**src/rtl/oam_dma.sv**
```systemverilog
// oam_dma: sprite OAM DMA engine; snoops CPU writes to $4014 and copies a 256-byte page to $2004.
// Optional build macro OAM_DMA_ALIGN_EN inserts an ALIGN cycle when HALT falls on an odd cycle.
`default_nettype none

module oam_dma (
  input  logic        clk_ph1,
  input  logic        rst,
  input  logic [15:0] cpu_addr,
  input  logic [7:0]  cpu_data_out,
  input  logic        cpu_R_nW,
  input  logic [7:0]  bus_data_in,
  output logic        rdy,
  output logic        dma_active,
  output logic [15:0] dma_addr,
  output logic [7:0]  dma_data_out,
  output logic        dma_R_nW,
  output logic        dma_done
);

  localparam logic [15:0] DMA_REG  = 16'h4014;
  localparam logic [15:0] OAM_PORT = 16'h2004;

  localparam logic [2:0] S_IDLE  = 3'd0;
  localparam logic [2:0] S_HALT  = 3'd1;
  localparam logic [2:0] S_ALIGN = 3'd2;
  localparam logic [2:0] S_READ  = 3'd3;
  localparam logic [2:0] S_WRITE = 3'd4;

  logic [2:0]  state_q, state_d;
  logic [7:0]  page_q, page_d;
  logic [7:0]  cnt_q, cnt_d;
  logic        rdy_q, rdy_d;
  logic        active_q, active_d;
  logic [15:0] addr_q, addr_d;
  logic [7:0]  data_q, data_d;
  logic        rnw_q, rnw_d;
  logic        done_q, done_d;
  logic        align_req;

`ifdef OAM_DMA_ALIGN_EN
  logic parity_q;

  // Free-running cycle parity; an odd HALT cycle needs one extra ALIGN cycle.
  always_ff @(posedge clk_ph1 or negedge rst) begin
    if (!rst) parity_q <= 1'b0;
    else      parity_q <= ~parity_q;
  end

  assign align_req = parity_q;
`else
  assign align_req = 1'b0;
`endif

  always_comb begin
    state_d  = state_q;
    page_d   = page_q;
    cnt_d    = cnt_q;
    rdy_d    = rdy_q;
    active_d = active_q;
    addr_d   = addr_q;
    data_d   = data_q;
    rnw_d    = rnw_q;
    done_d   = 1'b0;

    // Outputs are registered, so each branch loads the values for the state being entered.
    case (state_q)
      S_IDLE: begin
        if (cpu_addr == DMA_REG && !cpu_R_nW) begin
          page_d   = cpu_data_out;
          cnt_d    = 8'h00;
          state_d  = S_HALT;
          rdy_d    = 1'b0;
          active_d = 1'b1;
          rnw_d    = 1'b1;
        end
      end
      S_HALT: begin
        if (align_req) begin
          state_d = S_ALIGN;
        end else begin
          state_d = S_READ;
          addr_d  = {page_q, cnt_q};
        end
      end
      S_ALIGN: begin
        state_d = S_READ;
        addr_d  = {page_q, cnt_q};
      end
      S_READ: begin
        data_d  = bus_data_in;
        state_d = S_WRITE;
        addr_d  = OAM_PORT;
        rnw_d   = 1'b0;
      end
      S_WRITE: begin
        rnw_d = 1'b1;
        if (cnt_q == 8'hFF) begin
          state_d  = S_IDLE;
          rdy_d    = 1'b1;
          active_d = 1'b0;
          done_d   = 1'b1;
        end else begin
          // Counter wraps inside the page; the page never increments.
          cnt_d   = cnt_q + 8'd1;
          state_d = S_READ;
          addr_d  = {page_q, cnt_q + 8'd1};
        end
      end
      default: begin
        state_d  = S_IDLE;
        rdy_d    = 1'b1;
        active_d = 1'b0;
        rnw_d    = 1'b1;
      end
    endcase
  end

  always_ff @(posedge clk_ph1 or negedge rst) begin
    if (!rst) begin
      state_q  <= S_IDLE;
      page_q   <= 8'h00;
      cnt_q    <= 8'h00;
      rdy_q    <= 1'b1;
      active_q <= 1'b0;
      addr_q   <= 16'h0000;
      data_q   <= 8'h00;
      rnw_q    <= 1'b1;
      done_q   <= 1'b0;
    end else begin
      state_q  <= state_d;
      page_q   <= page_d;
      cnt_q    <= cnt_d;
      rdy_q    <= rdy_d;
      active_q <= active_d;
      addr_q   <= addr_d;
      data_q   <= data_d;
      rnw_q    <= rnw_d;
      done_q   <= done_d;
    end
  end

  assign rdy          = rdy_q;
  assign dma_active   = active_q;
  assign dma_addr     = addr_q;
  assign dma_data_out = data_q;
  assign dma_R_nW     = rnw_q;
  assign dma_done     = done_q;

endmodule

`default_nettype wire

```
**config.mk**
```make
export PLATFORM = asap7
export DESIGN_NAME = oam_dma
export DESIGN_NICKNAME = d
export VERILOG_FILES = /design/src/rtl/oam_dma.sv
export SDC_FILE = /design/constraint.sdc
export NUM_CORES = 1
export LEC_CHECK = 0
export BUFFER_PORTS_ARGS = -buffer_cell BUFx2_ASAP7_75t_R
export CAP_MARGIN = 20
export CELL_PAD_IN_SITES_DETAIL_PLACEMENT = 0
export CELL_PAD_IN_SITES_GLOBAL_PLACEMENT = 2
export CORE_ASPECT_RATIO = 1.25
export CORE_MARGIN = 1.5
export CORE_UTILIZATION = 40
export CORNER = WC
export CTS_BUF_LIST = BUFx2_ASAP7_75t_R
export CTS_CLUSTER_SIZE = 28
export DETAILED_ROUTE_END_ITERATION = 10
export PLACE_DENSITY = 0.95
export SYNTH_ARGS = -nofsm -noshare
export SYNTH_HDL_FRONTEND = slang
export SYNTH_SLANG_ARGS = --single-unit
```
**constraint.sdc**
```tcl
# times in ps, capacitances in fF
create_clock -name clk_ph1 -period 1240 [get_ports clk_ph1]
set_input_delay 0 -clock clk_ph1 [delete_from_list [all_inputs] [get_ports clk_ph1]]
set_output_delay 0 -clock clk_ph1 [all_outputs]
set_load 1 [all_outputs]
```
==> results.md, run 1 <==
- Status: complete, no violations
- Switching pwr: 57.23 uW
- Clock network fraction of design power: 0.112
- Startpoint Class: flip-flop
- I/O pin cnt: 63
- Die W: 11.75 microns
- H-tree depth: 2
- Fill count: 527
- Total number of vias: 3,003
- DR pass1 iterations: 4
- Crit Path Max Fanout: 28
- Maximum clock rate: around 1.9 GHz
- Max cap viols: 0
- Drt wl/cell: ~1.7 microns
- Clock Path Buffers: 2
- M4 wire length: 70 microns
- Slowest CP cell: DFFASRHQNx1
- M2 Wirelength: just over 300 microns
- Power density over the cells: 2792 nW/um^2
- Final WL: 843 microns
- Initial core utilization: 0.4078
- Ys Warns: 1
- Clock latency on the worst-skew pair: 86 ps
- Setup TNS: 0 ps
- Logic gate share of total power: 0.561
- Kind of critical path: flip-flop to flip-flop
- Reg power frac: 0.326
- Hpwl dp: 605 microns
- Drt drc: 0
- Crit-path max cell delay: 136 ps
- Peak supply drop: 0.8454 mV
- Critical path cell sequence: AND2x2 > OA211x2 > NOR2x2 > OA31x2
- Site row count: 40
- Routability cong.: 0.5222
- Grt ovf: 0
- Tightest Hold Check Type: primary input to flip-flop
- Crit path required time: ~1300 ps
- Total track usage: 0.06231
- Final Hold Viols: 0
- Post-synth top area share: 0.4653
- CTS sink count: 47
- Top FF cell, synth: DFFASRHQNx1
- Worst Path Arrival: 589 ps
- Vias in the first global route: ~2.7k
- Fin Hold WS: 6.085 ps
- Starting DRT DRC Count: between 40 and 50
- Register area share after synthesis: 0.4653
- Mapped Cells: 273
- Finished Core Util: 0.5241
- Cts bufs inserted: 5
- Sw frac: 0.4167
- Share of layout cells above drive strength 1: 0.3762
- Setup-failing EPs final: 0
- Placed instance area: 45.42 sq um
- Post-route ant nets: 0
- Async set-reset flop share out of synthesis: 1.000
- Max-slew violations: 0
- Clock Skew: 9.683 ps
- Rel. slew slack: 0.4254
- CP endpoint kind: flip-flop
- LEAKAGE: 474.2 nW
- WL M3: 424 microns
- Area contributors post-synth: DFFASRHQNx1 47%, INVx1 6.2%, AO21x1 5.9%, AND3x1 4.1%, NOR2x1 3.7%
- Reg clk slew, reported paths: approximately 63 ps
- Final Instance Area: 49.21 sq um
- Core box area: 93.90 sq um
- Post-synth top area cell: DFFASRHQNx1
- Root Driver: BUFx2
- Mapped cell area: 38.29 sq um
- Largest net degree at the start of global routing: 29
- Die area: 163.8 sq um
- Synth Register Bits: 47
- Unrepaired setup endpoints after global routing: false
- Nets: 454
- Diodes inserted: 0
- Die Y: 13.94 microns
- Least-Margin Pin Slew: 183.9 ps
- Post-layout min period: 528.1 ps
- # Post-CTS Setup Buffers: 0
- Vias per std cell: around 6
- Fin crit share: 0.4259
- Number of I/O port buffers: 62
- Power Total: 137.4 uW
- P_int: 79.65 uW
- Mapped Avg Cell Area: 0.1402 sq um
- P&R area growth vs syn: 28.52%
- Wire length of the first global-routing pass: 1325 microns
- CTS tree: built
- Netlist cell types: 34
[power groups by stage]
| stage | Combinational, mW | Sequential (mW) | Clock (mW) |
|---|---|---|---|
| 3_5_place_dp | 0.0744 | 0.0457 | 0 |
| 6_report | 0.0771 | 0.0448 | 0.0155 |
| 2_1_floorplan | 0.0671 | 0.0440 | 0 |
| 3_3_place_gp | 0.0741 | 0.0455 | 0 |
| 4_1_cts | 0.0772 | 0.0448 | 0.0159 |
| 5_1_grt | 0.0817 | 0.0454 | 0.0171 |
[per-layer routing]
metal / GRT usage / part of all wire / vias up
M1: - / - / 1178
M2: 0.1314 / 0.37 / 1613
M3: 0.1293 / 0.50 / 175
M4: 0.01824 / 0.083 / 37
M5: 0.02505 / 0.046 / 0
M6: 0 / 0 / 0
M7: 0 / 0 / -
[stage by stage]
stage                     cells  worst slack (ps)
after floorplan             319             819.3
after global placement      448             734.5
after detailed placement    448             720.7
after CTS                   495             713.1
after global routing        500             694.8
final                       500             711.9
[layout by cell type (no fill, tap or decap), drive strengths merged]
| master | n |
|---|---|
| OR2 | 3 |
| BUF | 114 |
| AOI221 | 2 |
| NAND2 | 7 |
| AND3 | 18 |
| AND2 | 7 |
| AND5 | 10 |
| AOI211 | 1 |
| DFFASRHQN | 47 |
| OAI21 | 1 |
| XOR2 | 1 |
| AO32 | 1 |
| NOR2 | 17 |
| OA22 | 1 |
| TIEHI | 47 |
| OA211 | 10 |
| AO21 | 30 |
| OR4 | 6 |
| AOI21 | 2 |
| NOR3 | 1 |
| AND4 | 5 |
| XNOR2 | 1 |
| OA21 | 10 |
| AO221 | 4 |
| OR5 | 2 |
| OR3 | 12 |
| OA31 | 4 |
| INV | 56 |
[logic make-up (layout without fill, tap and decap cells)]
group           after synthesis  count (layout)  synth area share
buf+inv                      69             170            0.1108
xor+xnor                      2               2          0.008378
compound gates               66              66            0.1965
simple gates                 88              88            0.2178
flops                        47              47            0.4653
other cells                   1              47          0.001142
[sequential cells by signal, indices dropped and copies added, names as in the netlist]
| signal | cells |
|---|---|
| state_q | 3 |
| dma_R_nW | 1 |
| dma_data_out | 8 |
| rdy | 1 |
| dma_active | 1 |
| dma_addr | 16 |
| page_q | 8 |
| cnt_q | 8 |
| dma_done | 1 |
[worst paths after layout]
path / depth (start not counted) / slack (ps) / end / start
hold / removal: 4 / 6 / state_q[0] / cpu_addr[13]
min in group asynchronous: 5 / 24 / dma_data_out[3] / rst
setup reg to reg: 4 / 712 / dma_addr[4] / state_q[0]
setup / recovery: 4 / 712 / dma_addr[4] / state_q[0]
max in group asynchronous: 5 / 1120 / rdy / rst
hold reg to reg: 1 / 82 / dma_addr[13] / dma_addr[13]
[critical path, delay by kind of cell, from the launching register on]
family	cells	cell delay [ps]
AOI/OAI and AO/OA	2	202
and+or+nand+nor	2	159
DFF	1	136
[area by class of cell]
class	instances	area, sq um	area share
Multi-Input combinational cell	156	16.18	0.3289
Clock inverter	2	0.1458	0.002963
Sequential cell	47	17.82	0.3621
Clock buffer	6	0.4374	0.008889
Tap cell	80	2.333	0.04741
Tie cell	47	2.056	0.04178
Timing Repair Buffer	108	7.873	0.1600
Inverter	54	2.362	0.04800
[Yosys cell counts (6+ instances only)]
master	count
DFFASRHQNx1	47
OA21x2	10
AND2x2	7
OR3x1	12
AO21x1	26
BUFx2	7
AND5x1	10
NOR2x1	16
OR4x1	6
INVx1	54
NAND2x1	7
AND3x1	18
OA211x2	10
[what timing repair did]
action,4_1_cts,5_1_grt
hold endpoints to repair,40,8
setup endpoints to repair,0,0
hold buffers,39,5
resized for setup,0,0
No activity file was read; power rests on OpenSTA's default activity.
==> run 2: changes to the inputs <==
--- a/config.mk
+++ b/config.mk
@@ -11,12 +11,12 @@
 export CELL_PAD_IN_SITES_GLOBAL_PLACEMENT = 2
 export CORE_ASPECT_RATIO = 1.25
 export CORE_MARGIN = 1.5
-export CORE_UTILIZATION = 40
+export CORE_UTILIZATION = 37
 export CORNER = WC
 export CTS_BUF_LIST = BUFx2_ASAP7_75t_R
 export CTS_CLUSTER_SIZE = 28
 export DETAILED_ROUTE_END_ITERATION = 10
-export PLACE_DENSITY = 0.95
+export PLACE_DENSITY = 0.92
 export SYNTH_ARGS = -nofsm -noshare
 export SYNTH_HDL_FRONTEND = slang
 export SYNTH_SLANG_ARGS = --single-unit
==> constraint.sdc (replaced) <==
# times in ps, capacitances in fF
create_clock -name clk_ph1 -period 540 [get_ports clk_ph1]
set_input_delay 0 -clock clk_ph1 [delete_from_list [all_inputs] [get_ports clk_ph1]]
set_output_delay 0 -clock clk_ph1 [all_outputs]
set_load 1 [all_outputs]
==> results.md, run 2 (synthesis results as in run 1) <==
- Least-Margin Pin Slew: 133.1 ps (-50.74 ps)
- Root Driver: BUFx2
- H-tree depth: 2 (unchanged)
- Initial core utilization: 0.3812 (-0.02652)
- LEAKAGE: 487.6 nW (+2.8%)
- Clock latency on the worst-skew pair: 84 ps (about the same)
- Startpoint Class: flip-flop
- Post-layout min period: 483.9 ps (-44.21 ps)
- CP endpoint kind: flip-flop
- Final worst slack: 56.12 ps (-655.8 ps)
- Diodes inserted: 0 (unchanged)
- Setup TNS: 0 ps (unchanged)
- Die area: 173.9 sq um (+6.2%)
- M4 wire length: 61 microns (-13%)
- Crit path required time: 599 ps (-702 ps)
- Core box area: 100.4 sq um (+7.0%)
- Cts bufs inserted: 5 (unchanged)
- Fin crit share: 0.8961 (+0.4702)
- Multi-input combinational cell area: 16.18 sq um (unchanged)
- Worst Path Arrival: 543 ps (-46 ps)
- Max cap viols: 0 (unchanged)
- Setup-failing EPs final: 0 (unchanged)
- Most common cell after layout, fill and taps aside: BUFx2
- WL M3: 421 microns (-0.71%)
- Drt drc: 0 (unchanged)
- Maximum clock rate: 2.067 GHz (+9.1%)
- Wire length of the first global-routing pass: 1364 microns (+2.9%)
- Resized cells post-CTS: 0 (unchanged)
- P&R area growth vs syn: 30.16%
- Crit Path Max Fanout: 17 (-39%)
- Max-slew violations: 0 (unchanged)
- Total track usage: 0.05928 (-0.003030)
- Rel. slew slack: 0.5840 (+0.1586)
- Number of I/O port buffers: 62 (unchanged)
- CTS tree: built
- Largest net degree at the start of global routing: 29 (unchanged)
- Status: complete, no violations
- DR pass1 iterations: 4 (unchanged)
- Most frequent cells in the layout: 119 x BUFx2, 54 x INVx1, 47 x DFFASRHQNx1, 47 x TIEHIx1, 26 x AO21x1
- Kind of critical path: flip-flop to flip-flop
- Sequential cell area: 17.82 sq um (unchanged)
- Crit-path max cell delay: 136 ps (about the same)
- Slowest CP cell: DFFASRHQNx1
- Nets: 460 (+1.3%)
- Site row count: 41 (+2.5%)
- Drt wl/cell: 1.661 microns (-1.5%)
- I/O pin cnt: 63 (unchanged)
- Grt ovf: 0 (unchanged)
- Final WL: 844 microns (+0.12%)
- Die W: 12.10 microns (+3.0%)
- Die Y: 14.37 microns (+3.1%)
- Tightest Hold Check Type: primary input to flip-flop
- Unrepaired setup endpoints after global routing: false
- Hpwl dp: 648 microns (+7.1%)
- Clock Skew: 9.722 ps (+0.03906 ps)
- Reg clk slew, reported paths: 64 ps (about the same)
- Vias per std cell: 5.986 (-0.33%)
- Dpl ws: 70.20 ps (-650.5 ps)
- Power density over the cells: 6424 nW/um^2 (+130%)
- Clock Path Buffers: 2 (unchanged)
- CTS sink count: 47 (unchanged)
- Total number of vias: 3,041 (+1.3%)
- Peak supply drop: 2.165 mV (+160%)
- Starting DRT DRC Count: 123 (+160%)
- Fill count: 578 (+9.7%)
- Max reg flops: 16 (unchanged)
- Share of layout cells above drive strength 1: 0.3850 (+0.008786)
- M2 Wirelength: 327 microns (+5.8%)
- Critical path cell sequence: AND2x2 > OA211x2 > NOR2x2 > OA31x2
- Final Hold Viols: 0 (unchanged)
- Routability cong.: 0.5270 (+0.92%)
- Vias in the first global route: 2,902 (+6.9%)
- Post-route ant nets: 0 (unchanged)
==> run 2: routing by layer <==
| metal | up-vias | track usage | part of all wire |
|---|---|---|---|
| M4 | 36 | 0.01837 | 0.072 |
| M3 | 161 | 0.1214 | 0.50 |
| M1 | 1190 | - | - |
| M6 | 0 | 0 | 0 |
| M5 | 0 | 0.02103 | 0.039 |
| M7 | - | 0 | 0 |
| M2 | 1654 | 0.1283 | 0.39 |
==> run 2: area by class of cell <==
cell class	instances	area share
Timing Repair Buffer	114	0.1697
Clock buffer	7	0.01024
Tie cell	47	0.04125
Tap cell	82	0.04798
Multi-Input combinational cell	156	0.3248
Inverter	54	0.04740
Clock inverter	1	0.001170
Sequential cell	47	0.3575
==> run 2: path summary, 6_finish.rpt <==
kind	from	to	slack, ps	cells after the start
setup reg to reg	state_q[1]	dma_addr[1]	56	4
max in group asynchronous	rst	dma_R_nW	446	5
hold / removal	bus_data_in[7]	dma_data_out[7]	4	5
hold reg to reg	dma_addr[13]	dma_addr[13]	82	1
min in group asynchronous	rst	dma_data_out[3]	12	5
setup / recovery	state_q[1]	dma_addr[1]	56	4
==> run 2: repair_timing <==
item / in CTS / in global routing
setup buffers: 0 / 0
endpoints found under the hold margin: 35 / 0
hold buffers: 38 / 0
==> run 2: worst max-delay path: cells and delay by family (launching register included) <==
family / cells / cell delay, ps
flops: 1 / 136
compound gates: 2 / 174
simple gates: 2 / 142
==> run 2: where the power goes <==
part | internal (mW) | switching [mW] | total [mW] | leakage [nW]
combinational | 0.0877 | 0.0970 | 0.185 | 384
sequential | 0.0889 | 0.0109 | 0.0998 | 96.5
clock | 0.0106 | 0.0246 | 0.0352 | 7.31
total | 0.187 | 0.132 | 0.320 | 488
==> run 2: per-stage QoR <==
stage                       util  std cells  cell area (sq um)  hold WS [ps]  power, mW
after global routing      0.4962        508              49.83        0.1144     0.3347
after detailed placement  0.4630        462              46.50         30.16     0.2828
after global placement    0.4630        462              46.50         29.39     0.2815
after floorplan                -        319              40.30        -42.84     0.2547
final                     0.4962        508              49.83         4.022     0.3202
after CTS                 0.4962        508              49.83         2.835     0.3217
==> run 3: changes to the inputs <==
--- a/config.mk
+++ b/config.mk
@@ -17,6 +17,7 @@
 export CTS_CLUSTER_SIZE = 28
 export DETAILED_ROUTE_END_ITERATION = 10
 export PLACE_DENSITY = 0.92
+export REMOVE_ABC_BUFFERS = 1
 export SYNTH_ARGS = -nofsm -noshare
 export SYNTH_HDL_FRONTEND = slang
 export SYNTH_SLANG_ARGS = --single-unit
==> results.md, run 3 (synthesis results as in run 1) <==
- Power Total: 323.3 uW (+0.99%)
- Worst Path Arrival: 521 ps (-21 ps)
- Wire length of the first global-routing pass: 1432 microns (+5.0%)
- Cts bufs inserted: 5 (unchanged)
- M4 wire length: 76 microns (+25%)
- I/O pin cnt: 63 (unchanged)
- Status: complete, no violations
- H-tree depth: 2 (unchanged)
- Starting DRT DRC Count: 69 (-44%)
- Max reg flops: 16 (unchanged)
- DR pass1 iterations: 2 (-2)
- Root Driver: BUFx2
- Critical path cell sequence: OR4x1 > OA211x2 > NOR2x2 > OA31x2
- Clock Skew: 10.58 ps (+0.8553 ps)
- Nets: 464 (+0.87%)
- Diodes inserted: 0 (unchanged)
- Core box area: 100.4 sq um (unchanged)
- Post-layout min period: 463.3 ps (-20.59 ps)
- Share of layout cells above drive strength 1: 0.3907 (+0.005721)
- CP delay by family, top: compound AO/OA/AOI/OAI gates
- Total number of vias: 3,096 (+1.8%)
- Site row count: 41 (unchanged)
- Maximum clock rate: 2.158 GHz (+4.4%)
- Total track usage: 0.06250 (+0.003217)
- M2 Wirelength: 315 microns (-3.7%)
- Clock latency on the worst-skew pair: 87 ps (+2 ps)
- Largest net degree at the start of global routing: 28 (-3.4%)
- CTS tree: built
- Drt drc: 0 (unchanged)
- Rel. slew slack: 0.3990 (-0.1850)
- Kind of critical path: flip-flop to flip-flop
- Grt ovf: 0 (unchanged)
- Tightest Hold Check Type: primary input to async pin
- LEAKAGE: 490.0 nW (+0.51%)
- CP endpoint kind: flip-flop
- Max-slew violations: 0 (unchanged)
- Placed Cells: 461 (-0.22%)
- Max cap viols: 0 (unchanged)
- Initial core utilization: 0.3812 (unchanged)
- Clock Path Buffers: 2 (unchanged)
- Drt wl/cell: 1.768 microns (+6.4%)
- Crit path required time: 598 ps (about the same)
- Non-filler instance count after layout: 512 (+0.79%)
- Fin crit share: 0.8579 (-0.03814)
- Peak supply drop: 2.005 mV (-7.4%)
- Power density over the cells: 6461 nW/um^2 (+0.58%)
- Setup-failing EPs final: 0 (unchanged)
- Final WL: 905 microns (+7.2%)
- WL M3: 475 microns (+13%)
- Die area: 173.9 sq um (unchanged)
- Least-Margin Pin Slew: 192.3 ps (+59.20 ps)
- Reg clk slew, reported paths: 67 ps (+3 ps)
- Startpoint Class: flip-flop
- Slowest CP cell: DFFASRHQNx1
- Number of I/O port buffers: 62 (unchanged)
- CTS sink count: 47 (unchanged)
- Resized cells post-CTS: 0 (unchanged)
- Unrepaired setup endpoints after global routing: false
- Hpwl dp: 658.2 microns (+1.6%)
- Die W: 12.10 microns (unchanged)
- Most frequent cells in the layout: 122 x BUFx2, 54 x INVx1, 47 x DFFASRHQNx1, 47 x TIEHIx1, 26 x AO21x1
- Vias in the first global route: 2,990 (+3.0%)
- Crit-path max cell delay: 132 ps (-5 ps)
- Routability cong.: 0.5319 (+0.93%)
- Crit Path Max Fanout: 16 (-1)
- Die Y: 14.37 microns (unchanged)
- Vias per std cell: 6.047 (+1.0%)
- Bufs and invs on worst path: 0 (unchanged)
- Most common cell after layout, fill and taps aside: BUFx2
- P&R area growth vs syn: 30.69%
- Final Hold Viols: 0 (unchanged)
- Post-route ant nets: 0 (unchanged)
-- run 3: changes by cell type in the layout (fill, tap and decap cells not counted) --
cell and delta:
BUFx2 +3, BUFx6f -1, INVx2 +1, INVx3 +1
-- run 3: metrics by stage --
stage                     TNS, ps  hold slack [ps]  area [sq um]  utilization  setup WS [ps]
final                           0            5.049         50.04       0.4983          76.71
after global routing            0          0.02730         50.04       0.4983          65.00
after CTS                       0           0.2546         49.75       0.4954          76.14
after detailed placement        0            41.02         46.35       0.4615          90.44
after global placement          0            40.39         46.35       0.4615          91.69
after floorplan            -238.6           -42.84         38.42            -         -33.42
-- run 3: cell type report --
class,instances,area (sq um)
fill,568,50.39
sequential,47,17.82
multi-input combinational,156,16.18
timing repair buffer,118,8.675
tap,82,2.391
inverter,54,2.362
tie,47,2.056
clock buffer,5,0.3645
clock inverter,3,0.1895
-- run 3: what timing repair did --
action                     in CTS  in global routing
setup endpoints to repair       0                  0
setup buffers                   0                  0
hold buffers                   39                  4
hold endpoints to repair       43                  4
-- run 3: routing by layer --
layer / GRT usage / share of wire / vias up
M7: 0 / 0 / -
M6: 0 / 0 / 0
M5: 0.02264 / 0.041 / 0
M4: 0.01905 / 0.084 / 40
M3: 0.1358 / 0.52 / 194
M2: 0.1256 / 0.35 / 1664
M1: - / - / 1198
-- run 3: power by group --
group	switching, mW	internal, mW	total, mW
combinational	0.101	0.0886	0.190
sequential	0.00951	0.0889	0.0985
clock	0.0255	0.00894	0.0345
-- run 3: worst reg2reg max path: stages, from the launching register on --
cell and delay (ps):
DFFASRHQNx1 132, OR4x1 65, OA211x2 90, NOR2x2 78
OA31x2 69
-- run 3: worst paths after layout --
kind	from	endpoint	slack [ps]	depth (start not counted)
min in group clk_ph1	bus_data_in[1]	dma_data_out[1]	6	5
max in group asynchronous	rst	rdy	400	5
min	rst	state_q[2]	5	5
min reg2reg	dma_addr[13]	dma_addr[13]	82	1
max reg2reg	cnt_q[4]	dma_addr[4]	77	4
max	cnt_q[4]	dma_addr[4]	77	4
